This design was run with modified .lib files in place of the original ASAP7 PDK's. Gate delays, capacitances and power were changed (see the excerpt below), so these are not the results of the original ASAP7. The PDK's .lef, .gds and wire RC files are unchanged.

[config.mk]
export PLATFORM = asap7
export DESIGN_NAME = uart_tx_arbiter
export DESIGN_NICKNAME = d
export VERILOG_FILES = /design/src/rtl/uart_tx_arbiter.sv
export SDC_FILE = /design/constraint.sdc
export NUM_CORES = 1
export LEC_CHECK = 0
export ABC_AREA = 0
export BC_NLDM_LIB_FILES = /design/modified/asap7sc7p5t_AO_RVT_FF_nldm_211120.lib /design/modified/asap7sc7p5t_INVBUF_RVT_FF_nldm_220122.lib /design/modified/asap7sc7p5t_OA_RVT_FF_nldm_211120.lib /design/modified/asap7sc7p5t_SIMPLE_RVT_FF_nldm_211120.lib /design/modified/asap7sc7p5t_SEQ_RVT_FF_nldm_220123.lib
export BUFFER_PORTS_ARGS = -buffer_cell BUFx3_ASAP7_75t_R
export CAP_MARGIN = 20
export CORE_ASPECT_RATIO = 0.75
export CORE_UTILIZATION = 50
export CORNER = BC
export CTS_CLUSTER_DIAMETER = 10
export DETAILED_ROUTE_END_ITERATION = 10
export GPL_TIMING_DRIVEN = 1
export PLACE_DENSITY = 0.79
export REMOVE_ABC_BUFFERS = 1
export SYNTH_ARGS = -nofsm -noshare
export SYNTH_HDL_FRONTEND = slang
export SYNTH_SLANG_ARGS = --single-unit
[constraint.sdc]
# times in ps, capacitances in fF
create_clock -name clk_i -period 406 [get_ports clk_i]
set_clock_uncertainty 15 [all_clocks]
set_input_delay 40.6 -clock clk_i [delete_from_list [all_inputs] [get_ports clk_i]]
set_output_delay 40.6 -clock clk_i [all_outputs]
set_load 2 [all_outputs]
[src/rtl/uart_tx_arbiter.sv]
// Round-robin arbiter sharing one UART TX between NUM_REQ packet sources; grant is held for a whole packet.
// Grant registers one cycle after valid. Bytes pass through combinationally with tx_ready as backpressure; a watchdog frees stalled owners.
module uart_tx_arbiter #(
    parameter int NUM_REQ     = 3,
    parameter int DATA_WIDTH  = 8,
    parameter int TIMEOUT_CYC = 1000
) (
    input  logic                          clk_i,
    input  logic                          reset_i,
    input  logic [NUM_REQ*DATA_WIDTH-1:0] req_data_i,
    input  logic [NUM_REQ-1:0]            req_valid_i,
    input  logic [NUM_REQ-1:0]            req_last_i,
    output logic [NUM_REQ-1:0]            req_ready_o,
    output logic [DATA_WIDTH-1:0]         tx_data_o,
    output logic                          tx_valid_o,
    input  logic                          tx_ready_i,
    output logic [NUM_REQ-1:0]            grant_o,
    output logic                          busy_o,
    output logic                          timeout_o
);

    localparam int PTR_W = (NUM_REQ > 1) ? $clog2(NUM_REQ) : 1;
    localparam int CNT_W = (TIMEOUT_CYC > 0) ? $clog2(TIMEOUT_CYC + 1) : 1;

    localparam logic [PTR_W-1:0] PTR_LAST = PTR_W'(NUM_REQ - 1);
    localparam logic [CNT_W-1:0] CNT_LAST = (TIMEOUT_CYC > 0) ? CNT_W'(TIMEOUT_CYC - 1) : '0;

    localparam logic [0:0] ST_IDLE  = 1'b0;
    localparam logic [0:0] ST_GRANT = 1'b1;

    logic [0:0]         state_q,   state_d;
    logic [NUM_REQ-1:0] grant_q,   grant_d;
    logic [PTR_W-1:0]   owner_q,   owner_d;
    logic [PTR_W-1:0]   rr_ptr_q,  rr_ptr_d;
    logic [CNT_W-1:0]   wd_cnt_q,  wd_cnt_d;
    logic               timeout_q, timeout_d;

    logic               pick_vld;
    logic [PTR_W-1:0]   pick_idx;
    logic [NUM_REQ-1:0] pick_oh;
    logic               own_vld;
    logic               own_last;
    logic               xfer;
    logic               rel_grant;
    logic [PTR_W-1:0]   owner_next;
    logic [DATA_WIDTH-1:0] own_data;

    // Two passes give the rotating priority: first rr_ptr..NUM_REQ-1, then wrap to 0..rr_ptr-1.
    always_comb begin
        pick_vld = 1'b0;
        pick_idx = '0;
        pick_oh  = '0;
        for (int i = 0; i < NUM_REQ; i++) begin
            if (!pick_vld && req_valid_i[i] && (i >= int'(rr_ptr_q))) begin
                pick_vld   = 1'b1;
                pick_idx   = PTR_W'(i);
                pick_oh[i] = 1'b1;
            end
        end
        for (int i = 0; i < NUM_REQ; i++) begin
            if (!pick_vld && req_valid_i[i] && (i < int'(rr_ptr_q))) begin
                pick_vld   = 1'b1;
                pick_idx   = PTR_W'(i);
                pick_oh[i] = 1'b1;
            end
        end
    end

    always_comb begin
        own_data = '0;
        for (int i = 0; i < NUM_REQ; i++) begin
            if (grant_q[i]) begin
                own_data = own_data | req_data_i[i*DATA_WIDTH +: DATA_WIDTH];
            end
        end
    end

    assign own_vld    = |(grant_q & req_valid_i);
    assign own_last   = |(grant_q & req_last_i);
    assign xfer       = own_vld & tx_ready_i;
    assign owner_next = (owner_q == PTR_LAST) ? '0 : owner_q + PTR_W'(1);

    always_comb begin
        state_d   = state_q;
        grant_d   = grant_q;
        owner_d   = owner_q;
        rr_ptr_d  = rr_ptr_q;
        wd_cnt_d  = wd_cnt_q;
        timeout_d = 1'b0;
        rel_grant = 1'b0;
        case (state_q)
            ST_IDLE: begin
                if (pick_vld) begin
                    state_d  = ST_GRANT;
                    grant_d  = pick_oh;
                    owner_d  = pick_idx;
                    wd_cnt_d = '0;
                end
            end
            ST_GRANT: begin
                // Only a silent owner ages the watchdog; TX backpressure with valid held is legitimate.
                if (xfer) begin
                    wd_cnt_d  = '0;
                    rel_grant = own_last;
                end else if (!own_vld && (TIMEOUT_CYC > 0)) begin
                    if (wd_cnt_q == CNT_LAST) begin
                        rel_grant = 1'b1;
                        timeout_d = 1'b1;
                    end else begin
                        wd_cnt_d = wd_cnt_q + CNT_W'(1);
                    end
                end
            end
            default: begin
                state_d = ST_IDLE;
                grant_d = '0;
            end
        endcase
        if (rel_grant) begin
            state_d  = ST_IDLE;
            grant_d  = '0;
            wd_cnt_d = '0;
            rr_ptr_d = owner_next;
        end
    end

    always_ff @(posedge clk_i or posedge reset_i) begin
        if (reset_i) begin
            state_q   <= ST_IDLE;
            grant_q   <= '0;
            owner_q   <= '0;
            rr_ptr_q  <= '0;
            wd_cnt_q  <= '0;
            timeout_q <= 1'b0;
        end else begin
            state_q   <= state_d;
            grant_q   <= grant_d;
            owner_q   <= owner_d;
            rr_ptr_q  <= rr_ptr_d;
            wd_cnt_q  <= wd_cnt_d;
            timeout_q <= timeout_d;
        end
    end

    assign grant_o     = grant_q;
    assign busy_o      = (state_q == ST_GRANT);
    assign timeout_o   = timeout_q;
    assign tx_valid_o  = own_vld;
    assign tx_data_o   = own_data;
    assign req_ready_o = grant_q & {NUM_REQ{tx_ready_i}};

endmodule

[asap7_excerpts/config.mk]
# From asap7/config.mk (excerpt)
# A value set with ?= is a default, which the design's own settings replace.
export DONT_USE_CELLS          = *x1p*_ASAP7* *xp*_ASAP7*
export DONT_USE_CELLS          += SDF* ICG*
export PLACE_DENSITY ?= 0.60
export MIN_ROUTING_LAYER       ?= M2
export MIN_CLK_ROUTING_LAYER   ?= M4
export MAX_ROUTING_LAYER       ?= M7
[asap7_excerpts/tech.lef]
# From asap7/lef/asap7_tech_1x_201209.lef (excerpt)
LAYER M1
  TYPE ROUTING ;
  DIRECTION VERTICAL ;
  PITCH 0.036 ;
  WIDTH 0.018 ;
END M1
LAYER M2
  TYPE ROUTING ;
  DIRECTION HORIZONTAL ;
  WIDTH 0.018 ;
  PITCH 0.045 0.036 ;
END M2
LAYER M3
  TYPE ROUTING ;
  DIRECTION VERTICAL ;
  PITCH 0.036 ;
  WIDTH 0.018 ;
END M3
LAYER M4
  TYPE ROUTING ;
  DIRECTION HORIZONTAL ;
  PITCH 0.048 ;
  WIDTH 0.024 ;
END M4
LAYER M5
  TYPE ROUTING ;
  DIRECTION VERTICAL ;
  PITCH 0.048 ;
  WIDTH 0.024 ;
END M5
LAYER M6
  TYPE ROUTING ;
  DIRECTION HORIZONTAL ;
  PITCH 0.064 ;
  WIDTH 0.032 ;
END M6
LAYER M7
  TYPE ROUTING ;
  DIRECTION VERTICAL ;
  PITCH 0.064 ;
  WIDTH 0.032 ;
  TYPE ROUTING ;
  DIRECTION VERTICAL ;
END M7
# From asap7/lef/asap7sc7p5t_28_R_1x_220121a.lef (excerpt)
SITE asap7sc7p5t
  CLASS CORE ;
  SIZE 0.054 BY 0.270 ;
END asap7sc7p5t
[asap7_excerpts/setRC.tcl]
# From asap7/setRC.tcl (excerpt)
# kohm/um and fF/um, for estimates until the routed wires are extracted.
set_layer_rc -layer M2 -resistance 4.62311E-02 -capacitance 1.84542E-01
set_layer_rc -layer M3 -resistance 3.63251E-02 -capacitance 1.53955E-01
set_layer_rc -layer M4 -resistance 2.03083E-02 -capacitance 1.89434E-01
set_layer_rc -layer M5 -resistance 1.93005E-02 -capacitance 1.71593E-01
set_layer_rc -layer M6 -resistance 1.18619E-02 -capacitance 1.76146E-01
set_layer_rc -layer M7 -resistance 1.25311E-02 -capacitance 1.47030E-01
set_wire_rc -signal -resistance 3.23151E-02 -capacitance 1.73323E-01
set_wire_rc -clock -resistance 5.13971E-02 -capacitance 1.44549E-01
[asap7_excerpts/modified/cells.lib]
/* Modified .lib (not the original ASAP7 values) */
/* Excerpt of the modified library that the flow read. It holds, for a selection of cell families,
   the type with the most total area after synthesis of run 1. It also covers part of the worst
   setup path after layout of run 1. Some of that path's arcs have their delay table, with only the
   index points near the path's slews and loads. Where several tables fit an arc's edges, the
   slowest sets its delay; tables that set no delay on this path are left out. The other tables are
   samples, cut to their first index points. Units and nominal conditions, the same in each file,
   are given once. Other cells, attributes and tables are omitted. */
/* /design/modified/asap7sc7p5t_AO_RVT_FF_nldm_211120.lib (modified) */
library (asap7sc7p5t_AO_RVT_FF_nldm_211120) {
  delay_model : table_lookup;
  capacitive_load_unit (1,ff);
  leakage_power_unit : "1pW";
  time_unit : "1ps";
  voltage_unit : "1V";
  nom_voltage : 0.77;
  lu_table_template (delay_template_7x7_x1) {
    variable_1 : input_net_transition;
    variable_2 : total_output_net_capacitance;
  }
  power_lut_template (power_template_7x7_x1) {
    variable_1 : input_transition_time;
    variable_2 : total_output_net_capacitance;
  }
  cell (AO222x2_ASAP7_75t_R) {
    area : 0.17496;
    leakage_power () {
      value : 225.989;
    }
    pin (Y) {
      direction : output;
      function : "(A1 * A2) + (B1 * B2) + (C1 * C2)";
      timing () {
        related_pin : "B2";
        timing_sense : positive_unate;
        timing_type : combinational;
        when : "(A1 * !A2 * B1 * C1 * !C2)";
        cell_fall (delay_template_7x7_x1) {
          index_1 ("10, 20, 40");
          index_2 ("1.44, 2.88");
          values ( \
            "25.5808, 28.1275", \
            "27.4222, 29.971", \
            "31.2421, 33.8013" \
          );
        }
      }
      internal_power () {
        related_pin : "C2";
        when : "(!A1 * !A2 * !B1 * !B2 * C1)";
        rise_power (power_template_7x7_x1) {
          index_1 ("5, 10, 20");
          index_2 ("1.44, 2.88, 5.76");
          values ( \
            "0.38452, 0.398696, 0.416765", \
            "0.376403, 0.390328, 0.409019", \
            "0.36835, 0.37588, 0.381613" \
          );
        }
      }
    }
    pin (A1) {
      direction : input;
      capacitance : 0.587529;
    }
    pin (A2) {
      direction : input;
      capacitance : 0.55476;
    }
    pin (B1) {
      direction : input;
      capacitance : 0.583846;
    }
    pin (B2) {
      direction : input;
      capacitance : 0.539291;
    }
    pin (C1) {
      direction : input;
      capacitance : 0.626268;
    }
    pin (C2) {
      direction : input;
      capacitance : 0.584979;
    }
  }
}
/* /design/modified/asap7sc7p5t_INVBUF_RVT_FF_nldm_220122.lib (modified) */
library (asap7sc7p5t_INVBUF_RVT_FF_nldm_211120) {
  lu_table_template (delay_template_7x7_x1) {
    variable_1 : input_net_transition;
    variable_2 : total_output_net_capacitance;
  }
  cell (BUFx2_ASAP7_75t_R) {
    area : 0.0729;
    leakage_power () {
      value : 100.895;
    }
    pin (Y) {
      direction : output;
      function : "A";
    }
    pin (A) {
      direction : input;
      capacitance : 0.605894;
    }
  }
  cell (BUFx3_ASAP7_75t_R) {
    area : 0.08748;
    pin (Y) {
      direction : output;
      function : "A";
      timing () {
        related_pin : "A";
        timing_sense : positive_unate;
        timing_type : combinational;
        cell_fall (delay_template_7x7_x1) {
          index_1 ("5, 10");
          index_2 ("1.44, 2.88, 5.76");
          values ( \
            "7.54869, 8.54713, 10.2313", \
            "8.5493, 9.5485, 11.2284" \
          );
        }
      }
    }
    pin (A) {
      direction : input;
      capacitance : 0.728189;
    }
  }
  cell (INVx1_ASAP7_75t_R) {
    area : 0.04374;
    leakage_power () {
      value : 48.9243;
    }
    pin (Y) {
      direction : output;
      function : "!A";
      timing () {
        related_pin : "A";
        timing_sense : negative_unate;
        timing_type : combinational;
        cell_fall (delay_template_7x7_x1) {
          index_1 ("10, 20, 40");
          index_2 ("5.76, 11.52");
          values ( \
            "8.9873, 15.6279", \
            "10.6246, 17.2177", \
            "13.625, 20.4535" \
          );
        }
      }
    }
    pin (A) {
      direction : input;
      capacitance : 0.642693;
    }
  }
}
/* /design/modified/asap7sc7p5t_OA_RVT_FF_nldm_211120.lib (modified) */
library (asap7sc7p5t_OA_RVT_FF_nldm_211120) {
  lu_table_template (delay_template_7x7_x1) {
    variable_1 : input_net_transition;
    variable_2 : total_output_net_capacitance;
  }
  cell (OAI21x1_ASAP7_75t_R) {
    area : 0.11664;
    leakage_power () {
      value : 171.245;
    }
    pin (Y) {
      direction : output;
      function : "(!A1 * !A2) + (!B)";
      timing () {
        related_pin : "A1";
        timing_sense : negative_unate;
        timing_type : combinational;
        cell_rise (delay_template_7x7_x1) {
          index_1 ("5, 10");
          index_2 ("0.72, 1.44, 2.88");
          values ( \
            "5.18439, 6.48723, 9.00796", \
            "6.20807, 7.49047, 10.0189" \
          );
        }
      }
    }
    pin (A1) {
      direction : input;
      capacitance : 1.44988;
    }
    pin (A2) {
      direction : input;
      capacitance : 1.26234;
    }
    pin (B) {
      direction : input;
      capacitance : 1.6133;
    }
  }
}
/* /design/modified/asap7sc7p5t_SIMPLE_RVT_FF_nldm_211120.lib (modified) */
library (asap7sc7p5t_SIMPLE_RVT_FF_nldm_250407) {
  lu_table_template (delay_template_7x7) {
    variable_1 : input_net_transition;
    variable_2 : total_output_net_capacitance;
  }
  power_lut_template (power_template_7x7) {
    variable_1 : input_transition_time;
    variable_2 : total_output_net_capacitance;
  }
  cell (AND2x2_ASAP7_75t_R) {
    area : 0.08748;
    cell_leakage_power : 109.667;
    leakage_power () {
      value : 109.667;
    }
    pin (Y) {
      direction : output;
      function : "(A * B)";
      timing () {
        related_pin : "A";
        timing_sense : positive_unate;
        timing_type : combinational;
        cell_rise (delay_template_7x7) {
          index_1 ("5, 10");
          index_2 ("1.44, 2.88, 5.76");
          values ( \
            "7.3299, 8.585, 10.75", \
            "7.81915, 9.07305, 11.2353" \
          );
        }
      }
      internal_power () {
        related_pin : "B";
        rise_power (power_template_7x7) {
          index_1 ("5, 10");
          index_2 ("1.44, 2.88, 5.76");
          values ( \
            "0.796914, 0.823526, 0.84914", \
            "0.784864, 0.808125, 0.836331" \
          );
        }
      }
    }
    pin (A) {
      direction : input;
      capacitance : 0.52594;
    }
    pin (B) {
      direction : input;
      capacitance : 0.53662;
    }
  }
  cell (NAND2x1_ASAP7_75t_R) {
    area : 0.08748;
    cell_leakage_power : 94.1994;
    leakage_power () {
      value : 94.1994;
    }
    pin (Y) {
      direction : output;
      function : "(!A) + (!B)";
      timing () {
        related_pin : "A";
        timing_sense : negative_unate;
        timing_type : combinational;
        cell_rise (delay_template_7x7) {
          index_1 ("5, 10");
          index_2 ("0.72, 1.44, 2.88");
          values ( \
            "3.87747, 4.8786, 6.82465", \
            "4.69699, 5.7041, 7.6634" \
          );
        }
      }
    }
    pin (A) {
      direction : input;
      capacitance : 1.49978;
    }
    pin (B) {
      direction : input;
      capacitance : 1.50196;
    }
  }
  cell (NOR2x1_ASAP7_75t_R) {
    area : 0.08748;
    cell_leakage_power : 75.2316;
    leakage_power () {
      value : 75.2316;
    }
    pin (Y) {
      direction : output;
      function : "(!A * !B)";
      timing () {
        related_pin : "A";
        timing_sense : negative_unate;
        timing_type : combinational;
        cell_rise (delay_template_7x7) {
          index_1 ("5, 10");
          index_2 ("0.72, 1.44, 2.88");
          values ( \
            "5.35426, 6.84497, 9.76061", \
            "6.316, 7.85429, 10.7845" \
          );
        }
      }
    }
    pin (A) {
      direction : input;
      capacitance : 1.5579;
    }
    pin (B) {
      direction : input;
      capacitance : 1.57899;
    }
  }
  cell (OR3x1_ASAP7_75t_R) {
    area : 0.08748;
    cell_leakage_power : 136.877;
    leakage_power () {
      value : 136.877;
    }
    pin (Y) {
      direction : output;
      function : "(A) + (B) + (C)";
      timing () {
        related_pin : "A";
        timing_sense : positive_unate;
        timing_type : combinational;
        cell_rise (delay_template_7x7) {
          index_1 ("5, 10, 20");
          index_2 ("0.72, 1.44, 2.88");
          values ( \
            "5.19248, 6.27437, 8.30222", \
            "5.92394, 7.00721, 9.03895", \
            "6.92307, 8.02194, 10.0815" \
          );
        }
      }
    }
    pin (A) {
      direction : input;
      capacitance : 0.62101;
    }
    pin (B) {
      direction : input;
      capacitance : 0.582528;
    }
    pin (C) {
      direction : input;
      capacitance : 0.613955;
    }
  }
  cell (TIEHIx1_ASAP7_75t_R) {
    area : 0.04374;
    cell_leakage_power : 1.79888;
    leakage_power () {
      value : 1.79888;
    }
    pin (H) {
      direction : output;
      function : "1";
    }
  }
}
/* /design/modified/asap7sc7p5t_SEQ_RVT_FF_nldm_220123.lib (modified) */
library (asap7sc7p5t_SEQ_RVT_FF_nldm_220123) {
  lu_table_template (delay_template_7x7) {
    variable_1 : input_net_transition;
    variable_2 : total_output_net_capacitance;
  }
  power_lut_template (passive_power_template_7x1) {
    variable_1 : input_transition_time;
  }
  cell (DFFASRHQNx1_ASAP7_75t_R) {
    area : 0.37908;
    leakage_power () {
      value : 192.578;
    }
    pin (QN) {
      direction : output;
      function : "IQN";
      timing () {
        related_pin : "CLK";
        timing_sense : non_unate;
        timing_type : rising_edge;
        cell_rise (delay_template_7x7) {
          index_1 ("5, 10, 20, 40");
          index_2 ("1.44, 2.88");
          values ( \
            "30.7616, 35.1921", \
            "31.9208, 36.3534", \
            "33.979, 38.4112", \
            "36.9633, 41.3967" \
          );
        }
      }
    }
    pin (CLK) {
      direction : input;
      capacitance : 0.548436;
      internal_power () {
        when : "(!D * !RESETN * !SETN * !QN)";
        rise_power (passive_power_template_7x1) {
          index_1 ("5, 10");
          values ( \
            "0.31443, 0.30988" \
          );
        }
      }
    }
    pin (D) {
      direction : input;
      capacitance : 0.679538;
    }
    pin (RESETN) {
      direction : input;
      capacitance : 0.875171;
    }
    pin (SETN) {
      direction : input;
      capacitance : 1.26926;
    }
    ff (IQN,IQNN) {
      clear : "!SETN";
      clocked_on : "CLK";
      next_state : "!D";
      preset : "!RESETN";
    }
  }
}
# results with the modified .lib
# After elaboration in Yosys (flattened, before gate mapping)
# Index checks and enable logic that the tools add are counted.
# totals
ff_bits	19
word_cells	87
# classes
n_addsub	2
eq_ne	6
order_cmp	6
bitwise	7
muxes	38
reduce_logical	22
# op_table
operator	n
10-bit two-way mux	5
8-bit two-way mux	3
1-bit two-way mux	21
10-bit one-hot mux with 2 select lines	1
8-bit OR	2
1-bit logical AND	11
10-bit by 1-bit adder with 10-bit output, second input constant	1
10-bit equality test, second input constant	1
2-bit two-way mux	5
3-bit bitwise AND	3
3-bit two-way mux	3
3-bit OR reduction	2
1-bit zero test	5
1-bit by 2-bit greater-or-equal comparator with 1-bit output, first input constant	2
1-bit by 2-bit < comparator with 1-bit output, first input constant	2
4-bit by 2-bit inequality test with 1-bit output, second input constant	1
4-bit inequality test, second input constant	1
2-bit AND reduction	2
3-bit inequality test, second input constant	1
3-bit AND reduction	1
2-bit by 1-bit adder with 2-bit output, second input constant	1
2-bit equality test, second input constant	1
2-bit greater-or-equal comparator, first input constant	1
2-bit < comparator, first input constant	1
4 further kinds	4

# Depth between registers and ports, before layout
# Gate-level depths: netlist of run 1.
# depth
ltp_word	26
depth_mapped	7

# Least setup slack after synthesis of run 1
# Ideal clock, no wire load.
# synth_path
kind	input-to-reg
startpoint	input req_valid_i[0]
endpoint	register wd_cnt_q[7]
cell_stages	7
setup_ps	11.1
n_path_buf	1
arrival_time_ps	121.7
path_slack_ps	258.2
cell_sequence	INVx1 > OA222x2 > INVx3 > AO32x1 > BUFx6f > OAI21x1 > AO22x2
# synth_between
word_cells_on_any_way	35
# synth_rtl
element	line_no	rtl
start, declared	11	input logic [NUM_REQ-1:0] req_valid_i,
3-bit bitwise AND (*)	78	assign own_vld = |(grant_q & req_valid_i);
3-bit OR reduction (*)	78	
net tx_valid_o	15	output logic tx_valid_o,
1-bit two-way mux or 1-bit bitwise AND (tied branches)	105, 80	
1-bit two-way mux	102	if (xfer) begin
1-bit two-way mux	91	case (state_q)
4-bit inequality test (no source line), or another cell as far along	-	
3-bit AND reduction (no source line)	-	
end signal, assigned	140	wd_cnt_q <= wd_cnt_d;
end, declared	35	logic [CNT_W-1:0] wd_cnt_q, wd_cnt_d;
# Mark *: on every way through the listed nets, which the timed path passes. The rest lies on a longest branch.
# A chain may end at the register's enable or synchronous reset.

# Final worst setup path of run 1
# layout_path
startpoint	register grant_q[2], in the netlist grant_o[2]
endpoint	output tx_data_o[7]
# layout_between
elab_chain_cells	1
# layout_lines
element	line_no	rtl
start, declared	32	logic [NUM_REQ-1:0] grant_q, grant_d;
start signal, assigned	137	grant_q <= grant_d;
8-bit two-way mux	72	if (grant_q[i]) begin
end, declared	14	output logic [DATA_WIDTH-1:0] tx_data_o,
# No other way between the ends.

# Cells and area after synthesis of run 1, for the excerpt's cell types
# synth_cells_by_type
lib_cell	n	total_area_um2
DFFASRHQNx1	19	7.203
AO222x2	9	1.575
AND2x2	14	1.225
INVx1	21	0.919
OR3x1	9	0.787
NOR2x1	7	0.612
OAI21x1	5	0.583
BUFx2	5	0.364
NAND2x1	3	0.262
BUFx3	1	0.087
TIEHIx1	1	0.044
types not in the excerpt (20)	51	5.482
total	145	19.144

# Worst setup path after layout of run 1, arc by arc
# Loads are pin plus wire capacitance. Wire resistance can move a delay away from a plain table lookup.
# layout_launch
kind	reg-to-output
launch_clock_arrival_ps	21.1
# layout_path_arcs
lib_cell	arc	edge_in_out	wire_delay_in_ps	input_slew_ps	fanout	output_load_fF	cell_delay_ps
DFFASRHQNx1	CLK to QN	rise to rise	0.0	17.7	2	1.71	34.3
INVx1	A to Y	rise to fall	0.1	15.4	12	8.19	11.6
AO222x2	B2 to Y	fall to fall	2.2	24.0	1	0.98	27.4
BUFx3	A to Y	fall to fall	0.1	8.0	1	2.17	8.6
# layout_path_end
arrival_time_ps	105.5
t_required_ps	350.4
path_slack_ps	244.9

# results with the modified .lib
==> results.ini, run 1 <==
[floorplanning]
row_count = 19
core_um2 = 36.29
die-width_um = 9.144
ios = 50
die_h_um = 7.358
dieArea_um2 = 67.28
initial_utilization_pct = 52.75

[power_and_ir_drop]
peakVddDrop_v = 0.003286
power.share.combinational_pct = 57.7
p_clk_share_pct = 11.7
seqPwrFrac_pct = 30.6
power_uw = 346.1
power-per-cell-area_nw_per_um2 = 13830
p_switching_uw = 119.9
swShare_pct = 34.65
p_int_uw = 226.2
p_leak_nw = 19.79

[critical_path]
required_ps = 350
cp.arrival_ps = 106
path_delay_family = flip-flops
crit_path_start_kind = flop
critPathBufInv = 2
slowest_delay_ps = 34
path_cells = INVx1 > AO222x2 > BUFx3
cp_max_fo = 12
crit_type = flop to output pin
crit_path_end_kind = output pin
crit_path_top_delay_cell = DFFASRHQNx1

[drt]
antenna_left = 0
wirelength_um = 451
post_drt_wl_per_cell_um = 1.826
via_per_inst = 6.976
first_iter_violations = 32
drt_first_pass_iters = 4
drc = 0
vias = 1723

[logic_synthesis]
synth_cells = 145
async_flop_share_pct = 100.0
syn_area_per_cell_um2 = 0.1320
synthAdderAreaFrac_pct = 0
ys_top_cells_by_area = DFFASRHQNx1, AO222x2, AND2x2
synth_flop_cell = DFFASRHQNx1
syn_area_um2 = 19.14
synthTopCellsByCount = INVx1, DFFASRHQNx1, AND2x2, AO222x2, OR3x1
synth_compound_area_share_pct = 28.41
synth-seq-cells = 19
synth-simple-area-share_pct = 25.13
seq_area_frac_synth_pct = 37.62
yosysWarnings = 1
synth_comb_area_leader = compound AO/OA/AOI/OAI gates
synth_top_area_share_pct = 37.62
ys_types = 31
synth_xor_xnor_area_share_pct = 0
synth.most_common_cell = INVx1
synth_top_area_cell = DFFASRHQNx1

[sta]
hold_viol = 0
hold_slack_ps = 13.95
post-route-period-util_pct = 39.69
setup_tns_ps = 0
fin_crit_ps = 161.1
relSlewSlack_pct = 79.54
finalWorstSetupSlack_ps = 244.9
rsz0062_at_grt = false
finalSetupViolations = 0
max_freq_ghz = 6.206
worst_slew_pin_slew_ps = 65.47
maxSlewViolCount = 0

[global_routing]
grt_pass1_wl_um = 734
overflow = 0
gr-usage-all-layers_pct = 8.399
grt_pass1_vias = 1635
grt_max_degree = 20

[clocking]
clock_sinks = 19
cts.htree.levels = 1
cts_buffers = 3
postCtsHoldBufs = 0
clkTransAtPathRegs_ps = 18
cts_setup_buffers = 0
cts_tree = built
clock_latency_ps = 22
clock-root-buffer = BUFx2
clockBufferDepth = 2
cts_resized = 0

[placed_design]
port_buffers = 49
pre_cts_slack_ps = 236.3
hpwl_um = 362.2
dpl.cell_count = 243
gp_congestion = 0.5201
placed_area_um2 = 24.73

[finish]
antennaDiodeCount = 0
drive_gt1_share_pct = 47.37
finalNonFillerCells = 247
fin_area_um2 = 25.02
syn_to_final_growth_pct = 30.69
fin_util_pct = 68.94
nets = 243

[flow_run]
maxCapViolations = 0

[worst_hold_path]
hold_class = input port to async pin

[outcome]
status = finished, final reports clean

==> power by group through the flow <==
stage	combinational [mW]	clock (mW)	sequential (mW)
after floorplan	0.153	0	0.103
after global placement	0.196	0	0.106
after detailed placement	0.199	0	0.107
after CTS	0.199	0.0409	0.105
after global routing	0.206	0.0428	0.107
final	0.200	0.0406	0.106
==> registers in the layout, indices dropped and copies added, names as in the netlist <==
register	flops
wd_cnt_q	10
grant_o	3
owner_q	2
rr_ptr_q	2
busy_o	1
timeout_o	1
==> routing by layer <==
metal / global-route usage [%] / routed length, µm
M2: 19.39 / 162
M3: 16.40 / 204
M4: 2.859 / 58
M5: 2.251 / 25
M6: 0 / 0
M7: 0 / 0
==> placed cells by master (no fill, tap or decap), types with 3 or more instances in the layout <==
cell type / n
AND2x2: 14
AND3x1: 6
AND4x1: 3
AO21x1: 7
AO221x2: 3
AO222x2: 9
AO32x1: 4
BUFx2: 3
BUFx3: 49
DFFASRHQNx1: 19
INVx1: 21
NAND2x1: 3
NOR2x1: 7
OA21x2: 5
OAI21x1: 5
OR2x2: 7
OR3x1: 9
TIEHIx1: 19
==> final timing paths <==
| check | start | end | slack [ps] | cells after the start |
|---|---|---|---|---|
| max | grant_o[2]$_DFFE_PP0P_ | tx_data_o[7] | 245 | 3 |
| min in group clk_i | req_valid_i[2] | owner_q[1]$_DFFE_PP0P_ | 16 | 2 |
| min | reset_i | busy_o$_DFF_PP0_ | 14 | 2 |
| max in group asynchronous | reset_i | wd_cnt_q[9]$_DFFE_PP0P_ | 348 | 2 |
| max reg2reg | busy_o$_DFF_PP0_ | wd_cnt_q[4]$_DFFE_PP0P_ | 253 | 4 |
| min reg2reg | owner_q[1]$_DFFE_PP0P_ | owner_q[1]$_DFFE_PP0P_ | 22 | 2 |
==> kinds of logic (layout without fill, tap and decap cells) <==
group,after synthesis,in the layout
buffers and inverters,30,76
DFF,19,19
other,1,19
and+or+nand+nor,53,53
AOI/OAI and AO/OA,42,42
==> cell type report <==
type,instances,area (µm²)
sequential,19,7.203
tap,38,1.108
fill,192,11.27
clock buffer,3,0.2187
inverter,23,1.050
tie,19,0.8311
multi-input combinational,95,10.25
clock inverter,1,0.07290
timing repair buffer,49,4.287
==> worst reg2reg max path, stage delays in order (launching register included) <==
cell and delay (ps):
DFFASRHQNx1 49, NOR2x1 11, AO32x1 35, AO22x1 23, AO21x2 9
(Power assumes the default switching activity.)
==> run 2, diff against run 1 <==
CORE_UTILIZATION = 46   (was 50)
PLACE_DENSITY = 0.77   (was 0.79)
clock period = 130 ps   (was 406 ps; I/O delays follow)
# results with the modified .lib
==> run 2 against run 1 <==
  * Register-to-register slack worse by 260 ps
  * Flip-flop and latch count unchanged
  * Utilization grew 4.0 points
  * Global-route usage is 0.68 points higher
  * The run now ends with negative setup slack unresolved
  * Design area rose by 16%
  * Critical path depth is 3 higher
  * Count of clock-buffer cells in the layout stayed put
  * Via count rose by 12%
  * Sequential power grew to 2.7 times the previous value
  * Combinational power grew to 4.4 times the previous value
  * Wire length increased by 17%
  * Die area is 6.6% higher
  * Highest routed layer unchanged
==> results.ini, run 2 (synthesis gave the netlist of run 1 again) <==
[floorplanning]
dieArea_um2 = 71.69
initial_utilization_pct = 47.92
die_h_um = 7.587
row_count = 20
core_um2 = 39.95
ios = 50
die-width_um = 9.449

[finish]
antennaDiodeCount = 0
layout.cells.most_common = BUFx3
fin_area_um2 = 29.13
final_cell_mix = BUFx3, INVx1, DFFASRHQNx1, TIEHIx1, AND2x2
fin_util_pct = 72.92
top_register = wd_cnt_q
syn_to_final_growth_pct = 52.17
n_fill_cell = 200
largest_reg_flops = 10
multi_input_area_um2 = 10.45
final-seq-area_um2 = 7.203
drive_gt1_share_pct = 58.00
nets = 284

[placed_design]
placed_area_um2 = 26.91
hpwl_um = 409
gp_congestion = 0.6014
port_buffers = 49

[clocking]
clockBufferDepth = 2
cts.htree.levels = 1
clkTransAtPathRegs_ps = 17
clock-root-buffer = BUFx2
clock_sinks = 19
cts_tree = built
clock_latency_ps = 22
cts_buffers = 3

[global_routing]
gr-usage-all-layers_pct = 9.076
grt_max_degree = 20
grt_pass1_wl_um = 841
overflow = 0
grt_pass1_vias = 1842

[outcome]
failed_checks = negative setup slack
status = finished with violations

[critical_path]
crit_path_top_delay_cell = DFFASRHQNx1
critPathBufInv = 2
crit_path_start_kind = flop
rr_startpoint = grant_o[1]$_DFFE_PP0P_
crit_type = flop to flop
required_ps = 134
worstSetupStartpoint = grant_o[1]$_DFFE_PP0P_
cp_max_fo = 7
path_cells = OA222x2 > INVx3 > AO32x1 > BUFx6f > AO22x2 > AO21x2
crit_path_end_kind = flop
slowest_delay_ps = 35
cp.arrival_ps = 139
path_delay_family = compound AO/OA/AOI/OAI gates

[sta]
fin_crit_ps = 135.1
post-route-period-util_pct = 103.9
finalWorstSetupSlack_ps = -5.058
max_freq_ghz = 7.404
relSlewSlack_pct = 79.55
hold_viol = 0
setup_tns_ps = -64.53
hold_slack_ps = 0.4042
finalSetupViolations = 20
rsz0062_at_grt = true
worst_slew_pin_slew_ps = 65.44
maxSlewViolCount = 0

[drt]
via_per_inst = 6.672
first_iter_violations = 30
drc = 0
wirelength_um = 529
antenna_left = 0
vias = 1935
drt_first_pass_iters = 4
post_drt_wl_per_cell_um = 1.824

[flow_run]
maxCapViolations = 0

[worst_hold_path]
hold_class = input port to async pin

[power_and_ir_drop]
p_leak_nw = 25.57
peakVddDrop_v = 0.009664
power-per-cell-area_nw_per_um2 = 44520
power_mw = 1.297

==> run 2: power breakdown <==
group	leakage (nW)	internal, mW	total, mW	switching (mW)
sequential	2.07	0.250	0.290	0.0399
combinational	23.3	0.580	0.878	0.297
clock	0.225	0.0504	0.129	0.0789
==> run 2: worst paths after layout <==
kind                                           endpoint  cells past startpoint  slack [ps]
worst min register to register   owner_q[0]$_DFFE_PP0P_                      2          20
worst min-delay path            wd_cnt_q[1]$_DFFE_PP0P_                      4         0.4
min in group clk_i               grant_o[2]$_DFFE_PP0P_                      4           5
worst max-delay path            wd_cnt_q[4]$_DFFE_PP0P_                      6          -5
max in group asynchronous        grant_o[0]$_DFFE_PP0P_                      4          85
worst max register to register  wd_cnt_q[4]$_DFFE_PP0P_                      6          -5
==> run 2: what timing repair did <==
| item | CTS | global route |
|---|---|---|
| hold endpoints to repair | 24 | 0 |
| hold buffers | 9 | 0 |
| pin swaps | 17 | 11 |
| setup buffers | 6 | 3 |
| gates cloned | 0 | 0 |
| resized for setup | 10 | 2 |
| endpoints found under the setup margin | 22 | 24 |
==> run 2: metal layers <==
| metal | track usage (%) | vias to the layer above | wire (µm) |
|---|---|---|---|
| M4 | 3.051 | 55 | 49 |
| M2 | 19.76 | 1010 | 181 |
| M3 | 17.91 | 151 | 252 |
| M6 | 0 | 0 | 0 |
| M7 | 0 | - | 0 |
| M5 | 3.911 | 0 | 45 |
| M1 | - | 719 | - |
==> run 2: tightest hold or removal path: stages <==
cell and delay [ps]:
BUFx2 7, BUFx3 7, BUFx2 7, INVx1 23
==> run 2: per-stage QoR <==
step	std cells	setup WS, ps
2_1_floorplan	156	-11.96
3_3_place_gp	268	-7.763
3_5_place_dp	268	-10.07
4_1_cts	287	-4.077
5_1_grt	290	-7.675
6_report	290	-5.058
==> run 2: layout make-up <==
type                            count  share of cell area (%)
Multi-Input combinational cell     95                   35.89
Timing Repair Buffer               90                   27.88
Sequential cell                    19                   24.72
Tap cell                           40                   4.004
Inverter                           23                   3.654
Tie cell                           19                   2.853
Clock buffer                        3                  0.7508
Clock inverter                      1                  0.2503
==> run 3, diff against run 2 <==
SKIP_LAST_GASP = 1   (was not set)
# results with the modified .lib
==> run 3 against run 2 <==
  * Largest power group unchanged
  * Critical endpoint unchanged
  * Wire length is 0.19% higher
  * The run ends with negative hold slack, negative setup slack unresolved
  * Die area did not move
  * Highest routed layer unchanged
  * Non-clock buffer count is the same
  * Flip-flop and latch count unchanged
==> results.ini, run 3 (synthesis gave the netlist of run 1 again) <==
[finish]
drive_gt1_share_pct = 58.00
finalNonFillerCells = 290
fin_util_pct = 72.92
n_fill_cell = 200
antennaDiodeCount = 0
nets = 284
top_register = wd_cnt_q
final_cell_mix = BUFx3, INVx1, DFFASRHQNx1, TIEHIx1, AND2x2
layout.cells.most_common = BUFx3
syn_to_final_growth_pct = 52.17
largest_reg_flops = 10
fin_area_um2 = 29.13

[clocking]
clkTransAtPathRegs_ps = 18
clock-root-buffer = BUFx2
cts.htree.levels = 1
clockBufferDepth = 2
clock_sinks = 19
cts_tree = built
cts_buffers = 3
clock_latency_ps = 22

[power_and_ir_drop]
peakVddDrop_v = 0.009675
power_mw = 1.298
p_leak_nw = 25.57
power-per-cell-area_nw_per_um2 = 44550

[floorplanning]
dieArea_um2 = 71.69
die_h_um = 7.587
core_um2 = 39.95
initial_utilization_pct = 47.92
die-width_um = 9.449
row_count = 20
ios = 50

[global_routing]
overflow = 0
gr-usage-all-layers_pct = 9.076
grt_pass1_wl_um = 841
grt_max_degree = 20
grt_pass1_vias = 1842

[critical_path]
crit_path_top_delay_cell = DFFASRHQNx1
rrSetupSlack_ps = -5
crit_type = flop to flop
path_delay_family = compound AO/OA/AOI/OAI gates
critPathBufInv = 2
cp_max_fo = 7
path_cells = OA222x2 > INVx3 > AO32x1 > BUFx6f > AO22x2 > AO21x2
r2r_end = wd_cnt_q[4]$_DFFE_PP0P_
required_ps = 134
crit_path_start_kind = flop
rr_startpoint = grant_o[1]$_DFFE_PP0P_
cp.arrival_ps = 139
crit_path_end_kind = flop
slowest_delay_ps = 36
r2r_cells = 6

[sta]
finalWorstSetupSlack_ps = -5.362
post-route-period-util_pct = 104.1
maxSlewViolCount = 0
rsz0062_at_grt = true
max_freq_ghz = 7.388
fin_crit_ps = 135.4
relSlewSlack_pct = 79.54
hold_viol = 1
finalSetupViolations = 20
hold_slack_ps = -0.02658
worst_slew_pin_slew_ps = 65.46

[placed_design]
pre_cts_slack_ps = -10.07
placed_area_um2 = 26.91
dpl.cell_count = 268
port_buffers = 49
hpwl_um = 409
gp_congestion = 0.6014

[drt]
via_per_inst = 6.717
drc = 0
drt_first_pass_iters = 4
vias = 1948
first_iter_violations = 17
antenna_left = 0
wirelength_um = 530
post_drt_wl_per_cell_um = 1.828

[flow_run]
maxCapViolations = 0

[outcome]
status = finished with violations
failed_checks = negative hold slack, negative setup slack

[worst_hold_path]
hold_class = input port to async pin

## run 3: how the worst max path moves through the flow
| stage | start | to | cells past startpoint |
|---|---|---|---|
| final | grant_o[1]$_DFFE_PP0P_ | wd_cnt_q[4]$_DFFE_PP0P_ | 6 |
| after global routing | grant_o[1]$_DFFE_PP0P_ | wd_cnt_q[4]$_DFFE_PP0P_ | 6 |
| after CTS | grant_o[1]$_DFFE_PP0P_ | wd_cnt_q[4]$_DFFE_PP0P_ | 6 |
| after detailed placement | wd_cnt_q[1]$_DFFE_PP0P_ | grant_o[2]$_DFFE_PP0P_ | 6 |
| after global placement | wd_cnt_q[1]$_DFFE_PP0P_ | grant_o[2]$_DFFE_PP0P_ | 6 |
| after floorplan | grant_o[0]$_DFFE_PP0P_ | wd_cnt_q[4]$_DFFE_PP0P_ | 5 |
## run 3: what timing repair did
action,4_1_cts,5_1_grt
setup endpoints to repair,22,24
setup buffers,6,3
endpoints found under the hold margin,24,0
pin swaps,16,10
hold buffers,9,0
resized for setup,9,3
## run 3: area by class of cell
| class | instances | area, µm² | area share [%] |
|---|---|---|---|
| repair buffers | 90 | 8.121 | 27.88 |
| inverters | 23 | 1.064 | 3.654 |
| flip-flops and latches | 19 | 7.203 | 24.72 |
| well taps | 40 | 1.166 | 4.004 |
| clock buffers | 3 | 0.2187 | 0.7508 |
| tie cells | 19 | 0.8311 | 2.853 |
| clock inverters | 1 | 0.07290 | 0.2503 |
| multi-input cells | 95 | 10.45 | 35.89 |
## run 3: stage by stage
stage               setup TNS, ps  hold WS, ps
floorplan                  -78.81        1.126
CTS                        -47.97       0.7354
global route               -122.3        1.477
global placement           -25.66        10.45
finish                     -70.19     -0.02658
detailed placement         -39.58        10.97
## run 3: worst min-delay path, stage by stage
cell   delay, ps
BUFx2          7
BUFx3          7
BUFx2          7
INVx1         23
## run 3: power breakdown
part / internal (mW) / total [mW] / switching (mW)
Clock: 0.0504 / 0.130 / 0.0796
Sequential: 0.250 / 0.290 / 0.0399
Combinational: 0.580 / 0.878 / 0.298
## run 3: layer usage
layer  up-vias  wire (µm)  global-route usage, %
M7           -          0                      0
M6           0          0                      0
M5           0         44                  3.911
M4          53         48                  3.051
M3         150        253                  17.91
M2        1026        182                  19.76
M1         719          -                      -
